<file path="config.mk">
export PLATFORM = asap7
export DESIGN_NAME = cpu_run_ctrl
export DESIGN_NICKNAME = d
export VERILOG_FILES = /design/src/rtl/cpu_run_ctrl.sv
export SDC_FILE = /design/constraint.sdc
export NUM_CORES = 1
export LEC_CHECK = 0
export ABC_CLOCK_PERIOD_IN_PS = 375
export BUFFER_PORTS_ARGS = -buffer_cell BUFx4_ASAP7_75t_R
export CORE_ASPECT_RATIO = 1.1
export CORE_UTILIZATION = 49
export CORNER = TC
export DETAILED_ROUTE_END_ITERATION = 10
export GPL_ROUTABILITY_DRIVEN = 0
export PLACE_DENSITY = 0.79
export SYNTH_ARGS = -nofsm -noshare
export SYNTH_HDL_FRONTEND = slang
export SYNTH_SLANG_ARGS = --single-unit
</file>
<file path="constraint.sdc">
# times in ps, capacitances in fF
create_clock -name clk -period 375 [get_ports clk]
set_input_delay 75 -clock clk [delete_from_list [all_inputs] [get_ports clk]]
set_output_delay 75 -clock clk [all_outputs]
set_load 1 [all_outputs]
</file>
<file path="src/rtl/cpu_run_ctrl.sv">
// Run/step controller for the KGP-RISC core: stretches the core reset and
// issues a registered per-cycle clock enable for the halt, free-run, single-step and run-N modes.
module cpu_run_ctrl #(
    parameter int RST_CYCLES = 4,
    parameter int CNT_W      = 16,
    parameter int PC_W       = 32
) (
    input  logic             clk,
    input  logic             rst,
    input  logic [1:0]       mode,
    input  logic             start,
    input  logic             step_req,
    input  logic             halt_req,
    input  logic [CNT_W-1:0] run_len,
    input  logic [PC_W-1:0]  pc,
    input  logic             bp_en,
    input  logic [PC_W-1:0]  bp_addr,
    output logic             cpu_rst,
    output logic             cpu_ce,
    output logic             busy,
    output logic             done,
    output logic             bp_hit,
    output logic [CNT_W-1:0] cycles
);
    localparam int RCW = (RST_CYCLES < 2) ? 1 : $clog2(RST_CYCLES + 1);

    typedef enum logic [2:0] {
        S_RESET,
        S_IDLE,
        S_FREE,
        S_STEP,
        S_RUN
    } state_t;

    state_t           state_reg, state_next;
    logic [RCW-1:0]   rst_cnt_reg, rst_cnt_next;
    logic [CNT_W-1:0] rem_reg, rem_next;
    logic [CNT_W-1:0] cyc_reg, cyc_next;
    logic             ce_reg, ce_next;
    logic             done_reg, done_next;
    logic             bp_reg, bp_next;
    logic             bp_cond;

    always_ff @(posedge clk or posedge rst) begin
        if (rst) begin
            state_reg   <= S_RESET;
            rst_cnt_reg <= RCW'(RST_CYCLES);
            rem_reg     <= '0;
            cyc_reg     <= '0;
            ce_reg      <= 1'b0;
            done_reg    <= 1'b0;
            bp_reg      <= 1'b0;
        end else begin
            state_reg   <= state_next;
            rst_cnt_reg <= rst_cnt_next;
            rem_reg     <= rem_next;
            cyc_reg     <= cyc_next;
            ce_reg      <= ce_next;
            done_reg    <= done_next;
            bp_reg      <= bp_next;
        end
    end

    // Breakpoint only qualifies on a cycle the core actually executes.
    assign bp_cond = ce_reg && bp_en && (pc == bp_addr);

    always_comb begin
        state_next   = state_reg;
        rst_cnt_next = rst_cnt_reg;
        rem_next     = rem_reg;
        cyc_next     = cyc_reg;
        ce_next      = 1'b0;
        done_next    = 1'b0;
        bp_next      = bp_reg;

        if (ce_reg && (cyc_reg != {CNT_W{1'b1}})) begin
            cyc_next = cyc_reg + CNT_W'(1);
        end

        unique case (state_reg)
            S_RESET: begin
                if (rst_cnt_reg <= RCW'(1)) begin
                    state_next = S_IDLE;
                end else begin
                    rst_cnt_next = rst_cnt_reg - RCW'(1);
                end
            end
            S_IDLE: begin
                if (start && !halt_req) begin
                    cyc_next = '0;
                    bp_next  = 1'b0;
                    unique case (mode)
                        2'd1: begin
                            state_next = S_FREE;
                            ce_next    = 1'b1;
                        end
                        2'd2: state_next = S_STEP;
                        2'd3: begin
                            if (run_len == '0) begin
                                done_next = 1'b1;
                            end else begin
                                state_next = S_RUN;
                                ce_next    = 1'b1;
                                rem_next   = run_len - CNT_W'(1);
                            end
                        end
                        default: ;
                    endcase
                end
            end
            S_FREE, S_STEP, S_RUN: begin
                if (halt_req) begin
                    state_next = S_IDLE;
                    done_next  = 1'b1;
                end else if (bp_cond) begin
                    state_next = S_IDLE;
                    done_next  = 1'b1;
                    bp_next    = 1'b1;
                end else if (state_reg == S_FREE) begin
                    ce_next = 1'b1;
                end else if (state_reg == S_RUN) begin
                    // rem counts enables still to issue after the current one
                    if (rem_reg == '0) begin
                        state_next = S_IDLE;
                        done_next  = 1'b1;
                    end else begin
                        ce_next  = 1'b1;
                        rem_next = rem_reg - CNT_W'(1);
                    end
                end else begin
                    ce_next = step_req && !ce_reg;
                end
            end
            default: state_next = S_RESET;
        endcase
    end

    assign cpu_rst = (state_reg == S_RESET);
    assign busy    = (state_reg == S_FREE) || (state_reg == S_STEP) || (state_reg == S_RUN);
    assign cpu_ce  = ce_reg;
    assign done    = done_reg;
    assign bp_hit  = bp_reg;
    assign cycles  = cyc_reg;
endmodule

</file>
# Yosys cells after proc, flatten, opt, wreduce, memory -nomap -nowiden
# Cells that the tools add are included.
# classes
add_sub_neg	4
magnitude_cmp	1
eq_ne	24
muxes	44
bitwise	1
reduce_logical	18
# op_table
cell	n
$mux W16	11
$eq A32 B32 Y1	1
$logic_not A16 Y1	2
$pmux W16 S2	1
$sub A16 B1 Y16 const B	2
$mux W3	8
$mux W1	18
$ne A2 B2 Y1 const B	9
$pmux W3 S3	2
$add A16 B1 Y16 const B	1
$ne A16 B16 Y1 const B	1
$ne A4 B4 Y1 const B	3
$reduce_and A9 Y1	1
$pmux W1 S2	4
$reduce_and A7 Y1	1
$eq A3 B2 Y1 const B	2
$logic_and A1 B1 Y1	5
$eq A2 B2 Y1 const B	2
$ne A4 B2 Y1 const B	1
$reduce_and A4 Y1	1
$eq A3 B1 Y1 const B	1
$eq A3 B3 Y1 const B	1
$le A3 B1 Y1 const B	1
$logic_not A3 Y1	1
10 further kinds	12
# word_totals
register_bits	41
input_bits	88
output_inout_bits	21
word_cells	99

# Logic depth before layout (Yosys ltp)
# Gate-level depths: netlist (run 1).
# logic_depth
depth_word	7
ltp_mapped	10
depth_no_buf	8

# Least setup slack after synthesis (run 1)
# OpenSTA, ideal clock, no wires.
# synth_timing
path_kind	flip-flop to flip-flop
from	register state_reg[2]
to	register rem_reg[15]
setup_ps	27.4
arrival_time_ps	338.5
t_required_ps	347.6
slack_ps	9.1
stages_incl_launch_ff	11
n_path_buf	3
synth_period_minus_slack_ps	365.9
cell_sequence	DFFASRHQNx1 > BUFx3 > AOI21x1 > BUFx2 > OR3x1 > AND4x1 > AND4x1 > BUFx2 > AND4x1 > XNOR2x2 > OAI21x1
# synth_via
elab_chain_len	4
elab_cells_between_ends	16
classes_between	eq/ne: 12; mux: 1; reduce/logical: 3
# synth_lines
item	line_no	text
start, declared	35	state_t state_reg, state_next;
start signal, assigned	54	state_reg <= state_next;
$eq A3 B2 Y1 (tied with other cells)	80, 119	
$reduce_or A3 Y1	80	unique case (state_reg)
$ne A2 B2 Y1 (no source line) or $reduce_bool A2 Y1 (tied branches)	--	
$reduce_and A9 Y1 (no source line)	--	
end signal, assigned	56	rem_reg <= rem_next;
end, declared	37	logic [CNT_W-1:0] rem_reg, rem_next;
# Several ways; a longest one is shown, not always the timed one.
# A chain may end at the register's enable or synchronous reset.

# Final worst setup path (run 1)
# layout_timing
from	register state_reg[1]
to	register rem_reg[12]
# Same word-level chain as after synthesis.

==> run metrics, run 1 <==
Final nets approximately 620; post-layout minimum cycle time 371 ps; main area contributors after synthesis DFFASRHQNx1, XOR2x2, OAI21x1, AO221x1, INVx1; Root Driver BUFx2; Post-DRT Antenna Nets 0; Vias a little over 4000; clock sinks roughly 40; DR WL/cell between 1.5 and 2 um; CP max FO 7; area taken by flip-flops and latches 15.5 um2; Setup violations, final 0; filler instances 528; share of cells above drive strength 1 approximately 41%; Hold WS around 42 ps; Synth Warn # 1; HP Class input port to flip-flop; hold_buf cts 0; final worst-path cycle share between 90% and 100%; post-synthesis cell count 368; Power Dens Cells around 11000 nW/um2; most common cell in the netlist INVx1; Cell Area, Synth 48.7 um2; sequential element share of the synthesized area 31.9%; Initial Util 50.2%; WL M4 130 um; worst-margin pin slew roughly 120 ps; Diodes inserted 0; DP HPWL 947 um; #FFs+latches synth just over 40; Yosys cell types 34; M3 wire length 583 um; gr busiest metal M3; CP Capture Type flip-flop; area leader, netlist DFFASRHQNx1; Clock Path Buffers 2; Inserted Clock Buffers 5; Worst Path Buf+Inv 2; CP peak stage delay 75 ps; GR Overflow Total 0; DR pass1 iterations 4; Top delay family on crit path simple AND/OR/NAND/NOR gates; Post-Syn Area per Cell 0.132 um2; first-pass GRT wire length 1.87 mm; crit path DAT 409 ps; fmax 2700 MHz; prevailing post-synth register cell DFFASRHQNx1; Die Span X 11.5 um; DP Worst Slack -6.88 ps; Area Growth Syn to Fin 34.5%; Reg clk slew, reported paths 40 ps; GR Util M3 a little over a fifth; critical path, cell by cell BUFx3 -> AOI21x1 -> BUFx6f -> OAI21x1 -> AND4x2 -> AND4x2 -> AND4x1 -> XNOR2x2 -> OAI21x1; Async SR Flop Fraction 100%; max-cap check violation count 0; Post-Route Utilization 67.5%; Clock Skew approximately 5.4 ps; Required @ worst endpoint 413 ps; Die H 12.5 um; slowest CP cell DFFASRHQNx1; top cell type's share of synthesized area 31.9%; GRT Total Usage 9.93%; largest net degree at the start of global routing 30; final worst slack around 4.2 ps; Worst Setup Start Kind flip-flop; H-tree Lvls 2; M2 usage 20.3%; number of global-route vias before repair just over 4000; I/O Pins 109; Crit Path Class flip-flop to flip-flop; Core ar. 97.0 um2; P_leak 0.0515 uW; Max IR drop VDD 3.62 mV; status completed; clock latency at the later pin of the worst-skew pair ~56 ps; slew margin rel. a little over three fifths; WL M2 351 um; GR Util M4 2.88%; FP Rows 38; hold violation count in the final report 0; Via density 6.83; Die Area approximately 140 um2; routed wire length between 1 and 1.5 mm; DRT iter0 DRCs 161; DRC errors left 0; CTS tree built; port bufs 108; Multi-input gate area between 20 and 30 um2; RSZ-0062 raised after global routing yes; top post-synthesis cells by count INVx1, DFFASRHQNx1, OAI21x1, XOR2x2, NAND2x1; Slew Viols, Final 0
-- cell families (layout without fill, tap and decap cells) --
family                 count (synthesis)  count (layout)  synth area share (%)
XOR/XNOR                              39              39                  12.9
buffers and inverters                 62             184                  6.74
AND/OR/NAND/NOR                      127             127                  24.1
flip-flops                            41              41                  31.9
other                                  1              41                0.0899
AO/OA/AOI/OAI                         98              98                  24.2
-- placed cells by master (no fill, tap or decap), types with 11 or more instances in the layout --
master and n:
AND3x1 20, XNOR2x2 12, OR3x1 17, AO21x1 17, OR4x1 12, TIEHIx1 41
AO221x1 19, OAI21x1 27, INVx1 45, BUFx3 17, BUFx4 108, AND4x1 11
NAND2x1 21, AND2x2 16, XOR2x2 27, NOR2x1 14, DFFASRHQNx1 41
-- worst paths after layout --
path | start | to | slack, ps | cells after the start
worst max register to register | state_reg[1]$_DFFE_PP0P_ | rem_reg[12]$_DFFE_PP0P_ | 4 | 9
worst max-delay path | state_reg[1]$_DFFE_PP0P_ | rem_reg[12]$_DFFE_PP0P_ | 4 | 9
worst min-delay path | halt_req | bp_hit$_DFFE_PP0P_ | 42 | 3
min in group asynchronous | rst | rst_cnt_reg[1]$_DFFE_PP0P_ | 45 | 2
max in group asynchronous | rst | rem_reg[2]$_DFFE_PP0P_ | 243 | 3
worst min register to register | rst_cnt_reg[2]$_DFFE_PP1P_ | rst_cnt_reg[2]$_DFFE_PP1P_ | 57 | 1
-- metal layers --
| layer | vias up | part of all wire (%) |
|---|---|---|
| M2 | 2148 | 31 |
| M5 | 2 | 6.4 |
| M4 | 76 | 11 |
| M1 | 1585 | - |
| M3 | 331 | 51 |
| M7 | - | 0 |
| M6 | 0 | 0 |
-- worst register-to-register path: stages (launching register included) --
cell and delay, ps:
DFFASRHQNx1 75, BUFx3 27, AOI21x1 25, BUFx6f 34, OAI21x1 19, AND4x2 41
AND4x2 45, AND4x1 37, XNOR2x2 38, OAI21x1 13
-- stage by stage --
step / setup TNS, ps / area, um2 / instances / total power, uW
2_1_floorplan: 0 / 50.4 / 408 / 538
3_3_place_gp: -37.4 / 64.3 / 596 / 628
3_5_place_dp: -75.9 / 64.3 / 596 / 635
4_1_cts: 0 / 65.3 / 606 / 718
5_1_grt: -1.61 / 65.5 / 606 / 749
6_report: 0 / 65.5 / 606 / 723
-- cell type report --
class	count	share of cell area [%]
timing repair buffer	129	20.0
inverter	47	3.18
clock inverter	1	0.134
tap	76	3.38
clock buffer	7	1.18
tie	41	2.74
multi-input combinational	264	45.6
sequential	41	23.7
-- where the power goes --
group | switching [uW] | internal [uW] | total [uW]
clock network | 44.2 | 37.1 | 81.3
registers | 38.4 | 152 | 190
logic | 216 | 235 | 451
-- repair_timing --
| item | in CTS | in global routing |
|---|---|---|
| gates resized for setup | 1 | 4 |
| endpoints found under the setup margin | 1 | 7 |
| pin swaps | 0 | 3 |
| setup buffers | 2 | 0 |
(Power assumes the default switching activity.)
==> run 2, diff against run 1 <==
--- a/config.mk
+++ b/config.mk
@@ -5,7 +5,7 @@
 export SDC_FILE = /design/constraint.sdc
 export NUM_CORES = 1
 export LEC_CHECK = 0
-export ABC_CLOCK_PERIOD_IN_PS = 375
+export ABC_CLOCK_PERIOD_IN_PS = 324
 export BUFFER_PORTS_ARGS = -buffer_cell BUFx4_ASAP7_75t_R
 export CORE_ASPECT_RATIO = 1.1
 export CORE_UTILIZATION = 49
==> constraint.sdc (replaced) <==
# times in ps, capacitances in fF
create_clock -name clk -period 324 [get_ports clk]
set_input_delay 64.8 -clock clk [delete_from_list [all_inputs] [get_ports clk]]
set_output_delay 64.8 -clock clk [all_outputs]
set_load 1 [all_outputs]
==> run metrics, run 2 (same netlist as run 1, synthesis figures left out) <==
Max IR drop VDD 5.27 mV; WL M2 361 um; fmax 2890 MHz; share of cells above drive strength 1 47.5%; Root Driver BUFx2; filler instances around 510; WL M4 between 100 and 150 um; DRT iter0 DRCs 144; DP Worst Slack -43.3 ps; largest net degree at the start of global routing 42; Initial Util 50.2%; final worst-path cycle share 107%; final worst slack -21.9 ps; hold violation count in the final report 0; GR Overflow Total 0; CP max FO 6; Clock Path Buffers 2; M3 wire length 605 um; post-layout minimum cycle time 346 ps; Hold WS 33.4 ps; DR WL/cell 1.77 um; FP Rows 38; Final nets 672; status complete, but fails checks; I/O Pins 109; DR pass1 iterations 4; hold_buf cts 0; DRC errors left 0; CTS tree built; clock sinks 41; Required @ worst endpoint ~360 ps; Die Area 143 um2; CP Capture Type flip-flop; Vias 4351; Crit Path Class flip-flop to flip-flop; Inserted Clock Buffers 5; slew margin rel. 68.9%; number of global-route vias before repair around 4300; Via density 6.58; violated checks setup timing; commonest cells after routing, fill and taps aside BUFx4, BUFx3, INVx1, DFFASRHQNx1, TIEHIx1; Die H roughly 12 um; H-tree Lvls 2; crit path DAT approximately 380 ps; clock latency at the later pin of the worst-skew pair about 54 ps; Power Dens Cells about 13000 nW/um2; DP HPWL ~950 um; Post-DRT Antenna Nets 0; commonest non-fill, non-tap cell in the layout BUFx4; Diodes inserted 0; HP Class input port to flip-flop; Setup violations, final 9; RSZ-0062 raised after global routing yes; port bufs 108; Area Growth Syn to Fin 46.0%; Clock Skew 5.63 ps; worst-margin pin slew 99.7 ps; GRT Total Usage 10.2%; first-pass GRT wire length roughly 1.9 mm; max-cap check violation count 0; Core ar. ~97 um2; routed wire length 1.17 mm; Worst Setup Start Kind flip-flop; Reg clk slew, reported paths 38 ps; Slew Viols, Final 0; Die Span X 11.5 um; P_leak 0.0608 uW
[run 2: cell types whose count changed in the layout (fill, tap and decap cells not counted), moves of 2 or more]
cell | before | now
AND2x4 | 0 | 2
AND3x1 | 20 | 18
BUFx10 | 2 | 0
BUFx3 | 17 | 62
BUFx6f | 4 | 13
INVx3 | 0 | 2
[run 2: timing repair]
action	CTS	global route
gates resized for setup	5	14
setup buffers	7	5
endpoints found under the setup margin	11	17
hold endpoints to repair	0	0
gates cloned	1	0
pin swaps	17	6
[run 2: cell type report]
class	count	area, um2	area share [%]
multi-input cells	265	30.3	42.7
repair buffers	183	18.4	25.8
flip-flops and latches	41	15.5	21.9
well taps	76	2.22	3.12
inverters	47	2.10	2.96
tie cells	41	1.79	2.52
clock buffers	7	0.612	0.862
clock inverters	1	0.0729	0.103
[run 2: path summary, 6_finish.rpt]
check / from / to / slack (ps) / depth (start not counted)
max: state_reg[2]$_DFFE_PP0P_ / rem_reg[15]$_DFFE_PP0P_ / -22 / 8
min: halt_req / bp_hit$_DFFE_PP0P_ / 33 / 3
max reg2reg: state_reg[2]$_DFFE_PP0P_ / rem_reg[15]$_DFFE_PP0P_ / -22 / 8
min reg2reg: rst_cnt_reg[2]$_DFFE_PP1P_ / rst_cnt_reg[2]$_DFFE_PP1P_ / 58 / 1
max in group asynchronous: rst / rst_cnt_reg[2]$_DFFE_PP1P_ / 244 / 3
min in group asynchronous: rst / rem_reg[8]$_DFFE_PP0P_ / 35 / 3
[run 2: metrics by stage]
stage	total power, uW	setup TNS [ps]	std cells	area, um2	utilization [%]
floorplan	638	-321	408	50.9	-
global placement	796	-632	640	68.5	70.6
detailed placement	805	-688	640	68.5	70.6
CTS	908	-99.0	656	70.1	72.3
global route	972	-222	661	71.0	73.3
finish	940	-106	661	71.0	73.3
[run 2: metal layers]
metal,share of wire (%),GRT usage [%],vias to the layer above
M7,0,0,-
M4,12,3.52,68
M5,5.6,3.92,0
M2,31,20.8,2272
M6,0,0,0
M1,-,-,1696
M3,52,21.6,315
[run 2: critical path, cell delays in order, from the launching register on]
cell,delay (ps)
DFFASRHQNx1,81
BUFx3,31
AND2x4,26
OAI21x1,16
AND4x2,40
AND4x2,47
AND4x1,38
XNOR2x2,37
OAI21x1,12
[run 2: report_power, final]
part	switching, uW	total [uW]	internal (uW)
logic	286	649	363
registers	36.3	212	176
clock network	48.5	78.8	30.4
==> run 3, diff against run 2 <==
--- a/config.mk
+++ b/config.mk
@@ -8,6 +8,7 @@
 export ABC_CLOCK_PERIOD_IN_PS = 324
 export BUFFER_PORTS_ARGS = -buffer_cell BUFx4_ASAP7_75t_R
 export CORE_ASPECT_RATIO = 1.1
+export CORE_MARGIN = 0.75
 export CORE_UTILIZATION = 49
 export CORNER = TC
 export DETAILED_ROUTE_END_ITERATION = 10
==> run metrics, run 3 (same netlist as run 1, synthesis figures left out) <==
clock sinks 41; fmax 2780 MHz; DP Cell Count 638; routed wire length roughly 1.2 mm; Hold WS 30.4 ps; final worst-path cycle share 111%; largest net degree at the start of global routing 17; violated checks setup timing; Vias 4369; Post-DRT Antenna Nets 0; Final nets approximately 670; GRT Total Usage 10.9%; number of global-route vias before repair about 4200; crit path DAT just under 400 ps; clock latency at the later pin of the worst-skew pair 56 ps; filler instances 499; Die Area 131 um2; Required @ worst endpoint 361 ps; CP Capture Type flip-flop; Flop pwr share between 20% and 30%; Worst Path Buf+Inv 2; commonest non-fill, non-tap cell in the layout BUFx4; design area ~70 um2; worst-margin pin slew 103 ps; Die H around 12 um; Reg clk slew, reported paths 40 ps; hold_buf cts 0; DR WL/cell 1.75 um; slowest CP cell DFFASRHQNx1; GR Overflow Total 0; Slew Viols, Final 0; Root Driver BUFx2; Setup violations, final 15; flop2flop setup slack -35 ps; I/O Pins 109; Core ar. about 97 um2; first-pass GRT wire length 1.88 mm; Internal 561 uW; Crit Path Class flip-flop to flip-flop; RSZ-0062 raised after global routing yes; Non-Filler Instances 657; worst r2r path cells 9; CTS tree built; worst r2r src state_reg[1]$_DFFE_PP0P_; max-cap check violation count 0; setup TNS -308 ps; CP peak stage delay between 70 and 80 ps; Tot Pwr 935 uW; critical path, cell by cell BUFx3 -> AOI21x1 -> BUFx6f -> OR3x1 -> AND4x2 -> AND4x2 -> AND4x1 -> XNOR2x2 -> OAI21x1; Sw Ratio 40.0%; CP max FO 7; P_leak 0.0600 uW; Area Growth Syn to Fin 44.9%; DRT iter0 DRCs 155; slew margin rel. 67.9%; Clock Path Buffers 2; DR pass1 iterations 4; hold violation count in the final report 0; Top cell by count, worst path AND4x2; Inserted Clock Buffers 5; Comb power frac 68.5%; r2r endpoint rem_reg[15]$_DFFE_PP0P_; Top delay family on crit path simple AND/OR/NAND/NOR gates; commonest cells after routing, fill and taps aside BUFx4, BUFx3, INVx1, DFFASRHQNx1, TIEHIx1; DP HPWL 936 um; Post-DP Area 68.1 um2; post-layout minimum cycle time 359 ps; HP Class input port to async pin; Clock Skew 5.28 ps; Worst Setup Start Kind flip-flop; DRC errors left 0; status complete, but fails checks; Clock power frac under 10%; FP Rows 38; Max IR drop VDD 5.26 mV; Initial Util 50.2%; Die Span X 11.0 um; Power Dens Cells 13300 nW/um2; H-tree Lvls 2; Via density ~6.6; port bufs approximately 110; share of cells above drive strength 1 47.5%; sw power approximately 370 uW; Diodes inserted 0; final worst slack -35.3 ps
-- run 3: cell count changes in the layout (fill, tap and decap cells not counted), sizes merged --
| cell | delta |
|---|---|
| BUF | -5 |
| INV | +1 |
-- run 3: worst max-delay path by stage --
stage | from | to | slack [ps] | cells past startpoint
after floorplan | bp_addr[14] | rem_reg[11]$_DFFE_PP0P_ | -24 | 8
after global placement | bp_addr[14] | rem_reg[2]$_DFFE_PP0P_ | -39 | 9
after detailed placement | bp_addr[14] | rem_reg[11]$_DFFE_PP0P_ | -41 | 9
after CTS | state_reg[1]$_DFFE_PP0P_ | rem_reg[15]$_DFFE_PP0P_ | -31 | 9
after global routing | state_reg[1]$_DFFE_PP0P_ | rem_reg[15]$_DFFE_PP0P_ | -41 | 9
final | state_reg[1]$_DFFE_PP0P_ | rem_reg[15]$_DFFE_PP0P_ | -35 | 9
-- run 3: power groups by stage --
stage	sequential, uW	combinational (uW)	clock [uW]
5_1_grt	215	665	86.9
3_3_place_gp	216	571	0
3_5_place_dp	217	579	0
2_1_floorplan	213	425	0
4_1_cts	212	594	82.7
6_report	213	640	82.3
-- run 3: cell type report --
type / count / area [um2] / share of cell area, %
clock buffer: 6 / 0.569 / 0.806
sequential: 41 / 15.5 / 22.0
timing repair buffer: 179 / 17.8 / 25.2
tie: 41 / 1.79 / 2.54
tap: 76 / 2.22 / 3.14
clock inverter: 2 / 0.146 / 0.207
multi-input combinational: 265 / 30.3 / 43.0
inverter: 47 / 2.11 / 3.00
-- run 3: timing repair --
| item | 4_1_cts | 5_1_grt |
|---|---|---|
| gates cloned | 2 | 0 |
| gates resized for setup | 5 | 18 |
| pin swaps | 13 | 14 |
| setup buffers | 2 | 7 |
| setup endpoints to repair | 12 | 17 |
-- run 3: metal layers --
layer / wire length (um) / GRT usage, %
M2: 362 / 22.3
M3: 612 / 24.2
M4: 131 / 3.13
M5: 46 / 3.26
M6: 0 / 0
M7: 0 / 0
-- run 3: through the flow --
stage	setup slack (ps)	util [%]
final	-35.3	72.7
after global routing	-41.4	72.7
after CTS	-31.1	71.5
after detailed placement	-40.6	70.3
after global placement	-38.6	70.3
after floorplan	-23.5	-
